--- src/rtl/uart_rx_device_pkg.sv ---
// Shared definitions for the UART receiver device: receiver FSM states,
// register offsets, status bit positions and write-command bit positions.
package uart_rx_device_pkg;

    // Receiver line FSM states
    typedef enum logic [1:0] {
        ST_IDLE  = 2'd0,
        ST_START = 2'd1,
        ST_DATA  = 2'd2,
        ST_STOP  = 2'd3
    } rx_state_t;

    // Register offsets within the 4-word device window
    localparam logic [1:0] OFF_STATUS = 2'd0;
    localparam logic [1:0] OFF_DATA   = 2'd1;

    // Status register bit positions
    localparam int STAT_AVAIL   = 0;
    localparam int STAT_FULL    = 1;
    localparam int STAT_OVF     = 2;
    localparam int STAT_FERR    = 3;
    localparam int STAT_CNT_LSB = 4;

    // Command bits written to the status offset
    localparam int CMD_POP      = 0;
    localparam int CMD_CLR_OVF  = 2;
    localparam int CMD_CLR_FERR = 3;

    // Receive FIFO geometry
    localparam int FIFO_DEPTH = 4;
    localparam int FIFO_AW    = 2;
    localparam int FIFO_WIDTH = 8;

endpackage : uart_rx_device_pkg

--- src/rtl/uart_rx_device_byte_fifo.sv ---
// Small register-based byte FIFO. A push into a full FIFO is accepted only
// when a pop happens in the same cycle; a pop of an empty FIFO is ignored,
// even if a push arrives in the same cycle.
module byte_fifo
    import uart_rx_device_pkg::*;
#(
    parameter int DEPTH = FIFO_DEPTH,
    parameter int WIDTH = FIFO_WIDTH
) (
    input  logic                       clk,
    input  logic                       srst,
    input  logic                       i_push,
    input  logic [WIDTH-1:0]           i_wdata,
    input  logic                       i_pop,
    output logic                       o_full,
    output logic                       o_empty,
    output logic [$clog2(DEPTH):0]     o_count,
    output logic [WIDTH-1:0]           o_head,
    output logic                       o_drop
);

    localparam int AW = $clog2(DEPTH);
    localparam logic [AW:0] FULL_COUNT = DEPTH[AW:0];

    logic [WIDTH-1:0] r_mem [DEPTH];
    logic [AW-1:0]    r_wr_ptr;
    logic [AW-1:0]    r_rd_ptr;
    logic [AW:0]      r_count;

    logic w_full;
    logic w_empty;
    logic w_do_pop;
    logic w_do_push;

    assign w_full    = (r_count == FULL_COUNT);
    assign w_empty   = (r_count == '0);
    assign w_do_pop  = i_pop && !w_empty;
    assign w_do_push = i_push && (!w_full || w_do_pop);

    assign o_full  = w_full;
    assign o_empty = w_empty;
    assign o_count = r_count;
    assign o_head  = r_mem[r_rd_ptr];
    assign o_drop  = i_push && !w_do_push;

    // Storage: each entry captures the incoming byte when the write pointer lands on it
    generate
        for (genvar gi = 0; gi < DEPTH; gi++) begin : g_entry
            always_ff @(posedge clk) begin
                if (srst) begin
                    r_mem[gi] <= '0;
                end else if (w_do_push && (r_wr_ptr == AW'(gi))) begin
                    r_mem[gi] <= i_wdata;
                end
            end
        end
    endgenerate

    // Pointers wrap naturally modulo the depth; count tracks occupancy 0..DEPTH
    always_ff @(posedge clk) begin
        if (srst) begin
            r_wr_ptr <= '0;
            r_rd_ptr <= '0;
            r_count  <= '0;
        end else begin
            if (w_do_push) begin
                r_wr_ptr <= r_wr_ptr + AW'(1);
            end
            if (w_do_pop) begin
                r_rd_ptr <= r_rd_ptr + AW'(1);
            end
            case ({w_do_push, w_do_pop})
                2'b10:   r_count <= r_count + (AW+1)'(1);
                2'b01:   r_count <= r_count - (AW+1)'(1);
                default: r_count <= r_count;
            endcase
        end
    end

endmodule : byte_fifo

--- src/rtl/uart_rx_device.sv ---
// UART 8N1 receiver with a 4-entry receive FIFO and a small memory-mapped
// register window (status at offset 0, data at offset 1).
module uart_rx_device
    import uart_rx_device_pkg::*;
#(
    parameter int          CLKS_PER_BIT = 434,
    parameter logic [15:0] BASE_ADDR    = 16'h0010
) (
    input  logic        clock,
    input  logic        reset,
    input  logic        rx,
    input  logic        write_enable,
    input  logic [15:0] address,
    input  logic [15:0] data_in,
    output logic [15:0] data_out,
    output logic        rx_avail
);

    localparam logic [15:0] HALF_LOAD = 16'(CLKS_PER_BIT / 2 - 1);
    localparam logic [15:0] BIT_LOAD  = 16'(CLKS_PER_BIT - 1);

    // Line synchronizer and edge history
    logic r_rx_meta;
    logic r_rx_sync;
    logic r_rx_prev;

    // Receiver state
    rx_state_t   r_state;
    rx_state_t   w_state_next;
    logic [15:0] r_cnt;
    logic [15:0] w_cnt_next;
    logic [2:0]  r_bit_idx;
    logic [2:0]  w_bit_idx_next;
    logic [7:0]  r_shift;
    logic [7:0]  w_shift_next;
    logic        w_push;
    logic        w_frame_bad;

    // Sticky flags and bus read register
    logic        r_overflow;
    logic        r_frame_err;
    logic [15:0] r_data_out;
    logic [15:0] w_rd_data;
    logic [15:0] w_status;

    // FIFO interface
    logic               w_fifo_full;
    logic               w_fifo_empty;
    logic [FIFO_AW:0]   w_fifo_count;
    logic [7:0]         w_fifo_head;
    logic               w_fifo_drop;

    // Bus decode
    logic       w_sel;
    logic [1:0] w_offset;
    logic       w_wr_cmd;
    logic       w_pop;
    logic       w_unused_bits;

    assign w_sel    = (address[15:2] == BASE_ADDR[15:2]);
    assign w_offset = address[1:0];
    assign w_wr_cmd = write_enable && w_sel && (w_offset == OFF_STATUS);
    assign w_pop    = w_wr_cmd && data_in[CMD_POP];
    assign w_unused_bits = ^{data_in[15:4], data_in[1]};

    // Two-flop synchronizer plus one history flop for falling-edge detection
    always_ff @(posedge clock) begin
        if (reset) begin
            r_rx_meta <= 1'b1;
            r_rx_sync <= 1'b1;
            r_rx_prev <= 1'b1;
        end else begin
            r_rx_meta <= rx;
            r_rx_sync <= r_rx_meta;
            r_rx_prev <= r_rx_sync;
        end
    end

    // Receiver FSM state register and datapath registers
    always_ff @(posedge clock) begin
        if (reset) begin
            r_state   <= ST_IDLE;
            r_cnt     <= '0;
            r_bit_idx <= '0;
            r_shift   <= '0;
        end else begin
            r_state   <= w_state_next;
            r_cnt     <= w_cnt_next;
            r_bit_idx <= w_bit_idx_next;
            r_shift   <= w_shift_next;
        end
    end

    // Receiver FSM next-state: half-bit wait to mid-start, then full-bit steps to mid-bit samples
    always_comb begin
        w_state_next   = r_state;
        w_cnt_next     = r_cnt;
        w_bit_idx_next = r_bit_idx;
        w_shift_next   = r_shift;
        w_push         = 1'b0;
        w_frame_bad    = 1'b0;
        case (r_state)
            ST_IDLE: begin
                if (r_rx_prev && !r_rx_sync) begin
                    w_state_next = ST_START;
                    w_cnt_next   = HALF_LOAD;
                end
            end
            ST_START: begin
                if (r_cnt == '0) begin
                    if (!r_rx_sync) begin
                        w_state_next   = ST_DATA;
                        w_cnt_next     = BIT_LOAD;
                        w_bit_idx_next = '0;
                    end else begin
                        w_state_next = ST_IDLE;
                    end
                end else begin
                    w_cnt_next = r_cnt - 16'd1;
                end
            end
            ST_DATA: begin
                if (r_cnt == '0) begin
                    w_shift_next = {r_rx_sync, r_shift[7:1]};
                    w_cnt_next   = BIT_LOAD;
                    if (r_bit_idx == 3'd7) begin
                        w_state_next = ST_STOP;
                    end else begin
                        w_bit_idx_next = r_bit_idx + 3'd1;
                    end
                end else begin
                    w_cnt_next = r_cnt - 16'd1;
                end
            end
            ST_STOP: begin
                if (r_cnt == '0) begin
                    w_push       = r_rx_sync;
                    w_frame_bad  = !r_rx_sync;
                    w_state_next = ST_IDLE;
                end else begin
                    w_cnt_next = r_cnt - 16'd1;
                end
            end
            default: begin
                w_state_next = ST_IDLE;
            end
        endcase
    end

    byte_fifo #(
        .DEPTH (FIFO_DEPTH),
        .WIDTH (FIFO_WIDTH)
    ) u_fifo (
        .clk     (clock),
        .srst    (reset),
        .i_push  (w_push),
        .i_wdata (r_shift),
        .i_pop   (w_pop),
        .o_full  (w_fifo_full),
        .o_empty (w_fifo_empty),
        .o_count (w_fifo_count),
        .o_head  (w_fifo_head),
        .o_drop  (w_fifo_drop)
    );

    // Sticky error flags: a set in the same cycle as a clear takes priority
    always_ff @(posedge clock) begin
        if (reset) begin
            r_overflow  <= 1'b0;
            r_frame_err <= 1'b0;
        end else begin
            if (w_fifo_drop) begin
                r_overflow <= 1'b1;
            end else if (w_wr_cmd && data_in[CMD_CLR_OVF]) begin
                r_overflow <= 1'b0;
            end
            if (w_frame_bad) begin
                r_frame_err <= 1'b1;
            end else if (w_wr_cmd && data_in[CMD_CLR_FERR]) begin
                r_frame_err <= 1'b0;
            end
        end
    end

    // Read mux: status word, head byte, or zero for anything else
    always_comb begin
        w_status = '0;
        w_status[STAT_AVAIL]          = !w_fifo_empty;
        w_status[STAT_FULL]           = w_fifo_full;
        w_status[STAT_OVF]            = r_overflow;
        w_status[STAT_FERR]           = r_frame_err;
        w_status[STAT_CNT_LSB +: 3]   = w_fifo_count;
        w_rd_data = '0;
        if (w_sel) begin
            case (w_offset)
                OFF_STATUS: w_rd_data = w_status;
                OFF_DATA:   w_rd_data = w_fifo_empty ? 16'h0000 : {8'h00, w_fifo_head};
                default:    w_rd_data = '0;
            endcase
        end
    end

    // Registered read data gives a one-cycle, memory-like read latency
    always_ff @(posedge clock) begin
        if (reset) begin
            r_data_out <= '0;
        end else begin
            r_data_out <= w_rd_data;
        end
    end

    assign data_out = r_data_out;
    assign rx_avail = !w_fifo_empty;

endmodule : uart_rx_device

--- config.mk ---
export PLATFORM = asap7
export DESIGN_NAME = uart_rx_device
export DESIGN_NICKNAME = d
export VERILOG_FILES = /design/src/rtl/uart_rx_device_pkg.sv /design/src/rtl/uart_rx_device_byte_fifo.sv /design/src/rtl/uart_rx_device.sv
export SDC_FILE = /design/constraint.sdc
export NUM_CORES = 1
export LEC_CHECK = 0
export BUFFER_PORTS_ARGS = -buffer_cell BUFx2_ASAP7_75t_R
export CORE_ASPECT_RATIO = 0.8
export CORE_MARGIN = 1.2
export CORE_UTILIZATION = 54
export CORNER = WC
export CTS_CLUSTER_SIZE = 30
export DETAILED_ROUTE_END_ITERATION = 10
export PLACE_DENSITY = 0.88
export SETUP_SLACK_MARGIN = 40.0
export SYNTH_ARGS = -nofsm -noshare
export SYNTH_HDL_FRONTEND = slang
export SYNTH_SLANG_ARGS = --single-unit
--- constraint.sdc ---
# times in ps, capacitances in fF
create_clock -name clock -period 480 [get_ports clock]
set_input_delay 24 -clock clock [delete_from_list [all_inputs] [get_ports clock]]
set_output_delay 24 -clock clock [all_outputs]
set_load 2 [all_outputs]
# Yosys cells after proc, flatten, opt, wreduce, memory -nomap -nowiden
# Memory sizes are Yosys's and may differ from the RTL's. A register that Yosys moved wholly into a read port is not among the register bits.
# Index checks and enable logic that the tools add are counted.
totals:
  mem_bits_rw: 32
  out_inout_bits: 17
  wordCells: 127
  memories: 1
  input_bits: 36
  regBits: 57
mem_list:
  columns: ["name", "words", "word_bits", "read_ports", "rd_clocked_by_memory_dff", "wr", "line_no", "source"]
  rows:
  - ["u_fifo.r_mem", 4, 8, 1, 1, 4, "uart_rx_device_byte_fifo.sv:25", "logic [WIDTH-1:0] r_mem [DEPTH];"]
op_classes:
  add_sub_neg: 6
  mux: 49
  bitwise_logic: 5
  n_reduce_logical: 32
  eq_ne: 21
ops:
  columns: ["op", "n"]
  rows:
  - ["two-way mux 16 bit", 5]
  - ["case mux 16 bit (4 select lines)", 1]
  - ["two-way mux 8 bit", 5]
  - ["two-way mux 1 bit", 22]
  - ["zero test 16 bit", 1]
  - ["two-way mux 2 bit", 8]
  - ["!= test 2 bit (second input constant)", 8]
  - ["case mux 8 bit (2 select lines)", 1]
  - ["subtractor 16 x 1 -> 16 bit (second input constant)", 1]
  - ["== test 14 x 3 -> 1 bit (second input constant)", 1]
  - ["logical AND 1 bit", 13]
  - ["two-way mux 3 bit", 4]
  - ["case mux 3 bit (2 select lines)", 2]
  - ["== test 2 bit (second input constant)", 5]
  - ["AND reduction 5 bit", 2]
  - ["== test 2 x 1 -> 1 bit (second input constant)", 4]
  - ["case mux 2 bit (4 select lines)", 1]
  - ["nonzero test 2 bit", 4]
  - ["adder 3 x 1 -> 3 bit (second input constant)", 2]
  - ["== test 3 bit (second input constant)", 2]
  - ["zero test 2 bit", 3]
  - ["adder 2 x 1 -> 2 bit (second input constant)", 2]
  - ["zero test 1 bit", 4]
  - ["bitwise OR 1 bit", 4]
  - ["other kinds (8)", 8]

# Depth between registers and ports, before layout
# Gate-level depths: netlist (run 1).
depth:
  word_depth: 12
  ltp_mapped: 8
  mapped_depth_nobuf: 5

# Hierarchy
# A second synthesis (run 1) with hierarchy kept.
unflattened:
  hier_cells: 542
  hier_area_um2: 67.505
modules_own_cells:
  columns: ["module", "seq_area_each_um2", "cells_per_inst", "n_inst", "area_per_inst_um2"]
  rows:
  - ["uart_rx_device", 12.247, 275, 1, 34.394]
  - ["byte_fifo", 11.956, 267, 1, 33.111]

# Worst setup path before layout (run 1)
# No wires, ideal clock.
synth_path:
  path_type: "register -> register"
  start: "register r_cnt[7]"
  end: "memory u_fifo.r_mem[3][1] (netlist bit)"
  t_required_ps: 450.1
  path_slack_ps: 33.1
  n_path_buf: 1
  stages_incl_launch_ff: 7
  arrival_ps: 417.0
  synth_period_minus_slack_ps: 446.9
  setup_time_ps: 29.9
  path_cell_list: "DFFHQNx1 > AND4x2 > AND4x2 > BUFx6f > AND5x2 > NAND2x2 > OAI21x1"
synth_rtl:
  columns: ["element", "line_no", "source"]
  rows:
  - ["start, declared", "uart_rx_device.sv:30", "logic [15:0] r_cnt;"]
  - ["start signal, assigned", "uart_rx_device.sv:88", "r_cnt <= w_cnt_next;"]
  - ["end, declared", "uart_rx_device_byte_fifo.sv:25", null]

# Worst setup path after layout (run 1)
layout_path:
  start: "register r_cnt[12]"
  end: "register r_cnt[2]"
layout_via:
  elab_chain_cells: 3
  word_cells_on_any_way: 7
  classes_between: "eq/ne (2); mux (3); reduce/logical (2)"
layout_rtl:
  columns: ["element", "line_no", "source"]
  rows:
  - ["zero test 16 bit (*)", "uart_rx_device.sv:110, uart_rx_device.sv:123, uart_rx_device.sv:136", null]
  - ["two-way mux 16 bit (tied with other cells)", "uart_rx_device.sv:123", "if (r_cnt == '0) begin"]
  - ["case mux 16 bit (4 select lines) or AND reduction 3 bit (tied branches)", null, null]
# Mark *: on every way between the ends. The rest lies on a longest branch, timed or not.
# A chain may end at the register's enable or synchronous reset.

==> impl_metrics.tcl, run 1 <==
set metrics [dict create \
    status "finished clean" \
    clkLatencyLatePin_ps 94 \
    ys.flop_type "DFFHQNx1" \
    rsz0062_at_grt "yes" \
    cpMaxStageDelayCell "DFFHQNx1" \
    hold_depth 4 \
    drtIter0Drc 154 \
    wl_um 1260 \
    r2r_start "r_cnt[12]$_SDFFE_PP0P_" \
    fillers 536 \
    avgSynthCellArea_um2 0.124 \
    r2r_slack_ps 44 \
    cp-end-kind "register" \
    layout.nets 611 \
    fmax_ghz 2.29 \
    period_needed_ps 436 \
    vias 4734 \
    slowest_delay_ps 88 \
    multi_input_area_um2 35.7 \
    initial_utilization_pct 56.7 \
    drive_gt1_share_pct 35.0 \
    wire_per_inst_um 1.93 \
    antennaDiodeCount 0 \
    path_cells "AND4x1 > AND4x2 > BUFx3 > AND2x4 > AOI211x1 > AND2x2" \
    grt_pass1_wl_um 2020 \
    cts_tree "done" \
    fp.dieArea_um2 181 \
    gp_congestion 0.562 \
    critical_path_arrival_ps 526 \
    rows 35 \
    required_ps 570 \
    grt_max_degree 42 \
    synthesis.area_um2 65.6 \
    synth_compound_area_share_pct 24.5 \
    powerDensity_nw_per_um2 7400 \
    grtUsageTotal_pct 8.49 \
    core_um2 116 \
    slew_headroom_pct 31.1 \
    synthToLayoutAreaGrowth_pct 9.84 \
    yosys_warnings 1 \
    via_per_inst 7.28 \
    async_flop_share_pct 0 \
    min-delay-start "address[0]" \
    min_path_type "in -> reg" \
    setup_tns_ps 0 \
    grt_pass1_vias 4383 \
    synth_comb_area_leader "simple AND/OR/NAND/NOR gates" \
    synth_cells 529 \
    p_leak_nw 964 \
    maxCapViolations 0 \
    slew_violations 0 \
    cts_num_sinks 83 \
    synthSimpleGateAreaFrac_pct 28.1 \
    synthDistinctLibCells 37 \
    synth-xor-area-share_pct 1.24 \
    min_to "data_out[3]$_SDFF_PP0_" \
    pin_count 53 \
    first_pass_iters 4 \
    crit_path_start_kind "register" \
    dp_hpwl_um 874 \
    regArea_um2 24.2 \
    cts_inserted_buffers 9 \
    path_class "reg -> reg" \
    synthAdderAreaFrac_pct 0 \
    final-hold-violation-count 0 \
    cts_root_buffer "BUFx4" \
    reg2reg_depth 6 \
    clk_path_buf_depth 2 \
    ys_seq_elements 83 \
    place_area_um2 68.2 \
    hold_ws_ps 7.56 \
    final_area_um2 72.1 \
    fin_skew_ps 7.56 \
    cts-htree-levels 3 \
    die_w_um 14.7 \
    finalCritPeriodShare_pct 90.9 \
    portBuffers 31 \
    clk_pin_slew_ps 38 \
    route.detailed.drc 0 \
    final_antenna_net_count 0 \
    ys_seq_area_share_pct 36.9 \
    vdd_drop_max_uv 2670 \
    grt.overflow.total 0 \
    die_h_um 12.3 \
    cp_max_fo 8 \
    tightest_slew_ps 220 \
    setup_viol 0 \
    worstReg2RegEnd "r_cnt[2]$_SDFFE_PP0P_" \
]
-- timing repair --
| action | in CTS | in global routing |
|---|---|---|
| resized for setup | 5 | 8 |
| pin swaps | 2 | 4 |
| setup buffers | 3 | 7 |
| hold buffers | 10 | 1 |
| endpoints found under the setup margin | 54 | 53 |
| hold endpoints to repair | 9 | 1 |
| cloned | 1 | 0 |
-- kinds of logic after synthesis --
family / count (synthesis)
AO/OA/AOI/OAI: 146
XOR/XNOR: 5
buffers and inverters: 98
AND/OR/NAND/NOR: 196
flip-flops: 83
other: 1
-- critical path, delay by kind of cell, from the launching register on --
family	cells	cell delay, ps
AOI/OAI and AO/OA	1	48
buffers and inverters	1	46
DFF	1	88
and+or+nand+nor	4	246
-- layer usage --
| metal | routed length [µm] | global-route usage, % | up-vias |
|---|---|---|---|
| M7 | 0 | 0 | - |
| M4 | 150 | 2.98 | 21 |
| M2 | 482 | 20.0 | 2526 |
| M3 | 600 | 16.5 | 302 |
| M1 | - | - | 1885 |
| M5 | 22 | 1.87 | 0 |
| M6 | 0 | 0 | 0 |
-- synth_stat cells, types with 15 or more instances --
master | instances | share of area, %
DFFHQNx1 | 83 | 37
INVx1 | 49 | 3.3
AO21x1 | 46 | 6.1
NOR2x1 | 45 | 6.0
AND3x1 | 42 | 5.6
BUFx2 | 40 | 4.4
NAND2x1 | 32 | 4.3
OA211x2 | 26 | 4.6
OA21x2 | 22 | 3.4
AND2x2 | 21 | 2.8
AOI21x1 | 17 | 3.0
OR2x2 | 15 | 2.0
-- final cells by class --
class | instances | share of cell area, %
timing repair buffer | 76 | 8.27
inverter | 49 | 2.97
tap | 70 | 2.83
clock inverter | 1 | 0.101
tie | 8 | 0.485
clock buffer | 15 | 2.25
multi-input combinational | 348 | 49.5
sequential | 83 | 33.6
-- state kept, by name, summed over array words and instances (netlist names), named ones only --
register and flops:
u_fifo.r_mem 32, r_cnt 16, data_out 8, r_shift 8, r_bit_idx 3, u_fifo.o_count 3, r_state 2, u_fifo.r_rd_ptr 2
u_fifo.r_wr_ptr 2, r_frame_err 1, r_overflow 1, r_rx_meta 1, r_rx_prev 1, r_rx_sync 1
-- cell usage in the layout, fill, tap and decap left out, types with 12 or more instances in the layout --
master / netlist / final
OR2x2: 15 / 15
DFFHQNx1: 83 / 81
AO21x1: 46 / 46
BUFx2: 40 / 69
OA21x2: 22 / 22
NAND2x1: 32 / 32
OAI21x1: 12 / 12
AOI21x1: 17 / 17
INVx1: 49 / 49
AND2x2: 21 / 21
NOR2x1: 45 / 45
AND3x1: 42 / 41
OA211x2: 26 / 26
-- where the power goes --
part           leakage, nW  total [mW]  internal (mW)  switching (mW)
clock                 28.2      0.0994         0.0470          0.0524
combinational          722       0.236          0.116           0.119
sequential             214       0.199          0.188          0.0101
total                  964       0.534          0.351           0.182
-- metrics by stage --
stage	utilization [%]	worst slack [ps]	power [mW]	std cells
after global placement	58.9	18.2	0.400	612
after CTS	61.3	41.3	0.514	642
after detailed placement	58.9	10.8	0.405	612
after floorplan	-	42.0	0.378	536
final	62.2	43.5	0.534	650
after global routing	62.2	31.3	0.550	650
-- worst max-delay path by stage --
stage          slack (ps)                               end                     from
2_1_floorplan          42             r_cnt[7]$_SDFFE_PP0P_    r_cnt[7]$_SDFFE_PP0P_
3_3_place_gp           18  u_fifo.r_mem[1][4]$_SDFFCE_PN0P_   r_cnt[12]$_SDFFE_PP0P_
3_5_place_dp           11  u_fifo.r_mem[1][4]$_SDFFCE_PN0P_   r_cnt[12]$_SDFFE_PP0P_
4_1_cts                41             r_cnt[7]$_SDFFE_PP0P_  r_state[0]$_SDFFE_PP0P_
5_1_grt                31             r_cnt[2]$_SDFFE_PP0P_   r_cnt[12]$_SDFFE_PP0P_
6_report               44             r_cnt[2]$_SDFFE_PP0P_   r_cnt[12]$_SDFFE_PP0P_
No activity file was read; power rests on OpenSTA's default activity.
==> run 2: changes to the inputs <==
==> constraint.sdc (replaced) <==
# times in ps, capacitances in fF
create_clock -name clock -period 560 [get_ports clock]
set_input_delay 28 -clock clock [delete_from_list [all_inputs] [get_ports clock]]
set_output_delay 28 -clock clock [all_outputs]
set_load 2 [all_outputs]
==> run 2 against run 1 <==
Sequential cell count is the same. Utilization shrank 1.9 points. Cell count shrank 3.4%. Register-to-register slack gained 21 ps. Critical path type unchanged. Clock skew shrank 0.11 ps. Global-route usage shrank 0.30 points. Final area shrank 3.1%. Clock power shrank 16%. Power shrank 21%. Combinational power shrank 30%. Critical endpoint is now u_fifo.r_mem[3][4]$_SDFFCE_PN0P_. Largest power group is now sequential cells. Via count shrank 2.8%. Largest cell class unchanged. Non-clock buffer count shrank 21.
==> impl_metrics.tcl, run 2 (same netlist as run 1, synthesis figures left out) <==
set metrics [dict create \
    min_path_type "in -> reg" \
    finalPower_mw 0.424 \
    cts_inserted_buffers 9 \
    fp.dieArea_um2 181 \
    wl_m2_um 459 \
    cts_tree "done" \
    cp-end-kind "register" \
    slew_headroom_pct 28.4 \
    setup_tns_ps 0 \
    place_area_um2 67.4 \
    route.detailed.drc 0 \
    grt_pass1_vias 4169 \
    finalCritPeriodShare_pct 88.5 \
    clk_path_buf_depth 2 \
    drtIter0Drc 156 \
    gp_congestion 0.560 \
    wl_um 1190 \
    powerDensity_nw_per_um2 6070 \
    final-hold-violation-count 0 \
    hold_ws_ps 2.84 \
    drive_gt1_share_pct 31.4 \
    maxCapViolations 0 \
    cpMaxStageDelayCell "DFFHQNx1" \
    rows 35 \
    grt_max_degree 43 \
    dp_slack_ps 58.4 \
    cts_num_sinks 83 \
    cts_root_buffer "BUFx4" \
    path_class "reg -> reg" \
    path_cells "AND4x2 > AND4x2 > BUFx3 > AND5x2 > NAND2x2 > OAI21x1" \
    antennaDiodeCount 0 \
    fin_skew_ps 7.44 \
    portBuffers 31 \
    placedCellCount 602 \
    required_ps 629 \
    rsz0062_at_grt "no" \
    largest_reg_flops 32 \
    slew_violations 0 \
    final_cell_mix "DFFHQNx1 (82), BUFx2 (52), INVx1 (49)" \
    pin_count 53 \
    dp_hpwl_um 850 \
    clkLatencyLatePin_ps 94 \
    vias 4603 \
    period_needed_ps 496 \
    synthToLayoutAreaGrowth_pct 6.49 \
    fillers 534 \
    final_area_um2 69.9 \
    dr_wl_m3_um 566 \
    first_pass_iters 4 \
    slowest_delay_ps 101 \
    cts-htree-levels 3 \
    core_um2 116 \
    initial_utilization_pct 56.7 \
    grt_pass1_wl_um 1950 \
    die_w_um 14.7 \
    top_regs "u_fifo.r_mem x32, r_cnt x16" \
    grtUsageTotal_pct 8.19 \
    p_leak_nw 918 \
    final_antenna_net_count 0 \
    route.m4.wl_um 146 \
    crit_path_start_kind "register" \
    setup_viol 0 \
    tightest_slew_ps 229 \
    final_util_pct 60.3 \
    layout_commonest_cell "DFFHQNx1" \
    worst_slack_ps 64.5 \
    die_h_um 12.3 \
    clk_pin_slew_ps 39 \
    wire_per_inst_um 1.90 \
    layout.nets 589 \
    via_per_inst 7.33 \
    status "finished clean" \
    cp_max_fo 9 \
    vdd_drop_max_uv 2640 \
    fmax_ghz 2.02 \
    regMostFlops "u_fifo.r_mem" \
    crit_top_cell "AND4x2" \
    grt.overflow.total 0 \
    finalNonFillerCells 628 \
    critical_path_arrival_ps 565 \
]
run 2: changes by cell type in the layout (fill, tap and decap cells not counted), moves of 2 or more:
cell	change
AND4x1	+3
AND4x2	-4
BUFx10	-2
BUFx2	-17
BUFx3	-4
BUFx4f	+2
BUFx6f	-2
run 2: final timing paths:
check                                           start                               end  slack (ps)  cells after the start
worst max-delay path            r_cnt[8]$_SDFFE_PP0P_  u_fifo.r_mem[3][4]$_SDFFCE_PN0P_          64                      6
worst min-delay path                       data_in[3]          r_frame_err$_SDFFE_PP0P_           3                      4
worst max register to register  r_cnt[8]$_SDFFE_PP0P_  u_fifo.r_mem[3][4]$_SDFFCE_PN0P_          64                      6
worst min register to register   r_rx_meta$_SDFF_PP1_              r_rx_sync$_SDFF_PP1_          68                      1
run 2: where the power goes:
| group | switching (mW) | internal, mW | leakage, nW |
|---|---|---|---|
| sequential | 0.0131 | 0.161 | 213 |
| combinational | 0.0869 | 0.0784 | 677 |
| clock | 0.0468 | 0.0370 | 27.7 |
run 2: final cells by class:
cell class | instances | area [µm²] | area share, %
Tie cell | 8 | 0.350 | 0.501
Multi-Input combinational cell | 347 | 35.4 | 50.6
Sequential cell | 83 | 24.2 | 34.7
Inverter | 49 | 2.14 | 3.07
Clock buffer | 13 | 1.43 | 2.04
Timing Repair Buffer | 55 | 4.10 | 5.86
Clock inverter | 3 | 0.248 | 0.355
Tap cell | 70 | 2.04 | 2.92
run 2: repair_timing:
item                                    CTS  global route
setup buffers                             0             2
resized for setup                         0             1
hold buffers                              8             0
hold endpoints to repair                  9             0
endpoints found under the setup margin    0             6
run 2: routing by layer:
metal | global-route usage (%) | vias to the layer above | share of wire [%]
M6 | 0 | 0 | 0
M2 | 19.6 | 2487 | 39
M1 | - | 1838 | -
M3 | 15.6 | 255 | 48
M4 | 2.89 | 21 | 12
M7 | 0 | - | 0
M5 | 1.73 | 2 | 1.6
run 2: worst max-delay path: cells and delay by family, from the launching register on:
family | cells | cell delay [ps]
buffers and inverters | 1 | 51
DFF | 1 | 101
and+or+nand+nor | 4 | 290
AOI/OAI and AO/OA | 1 | 25
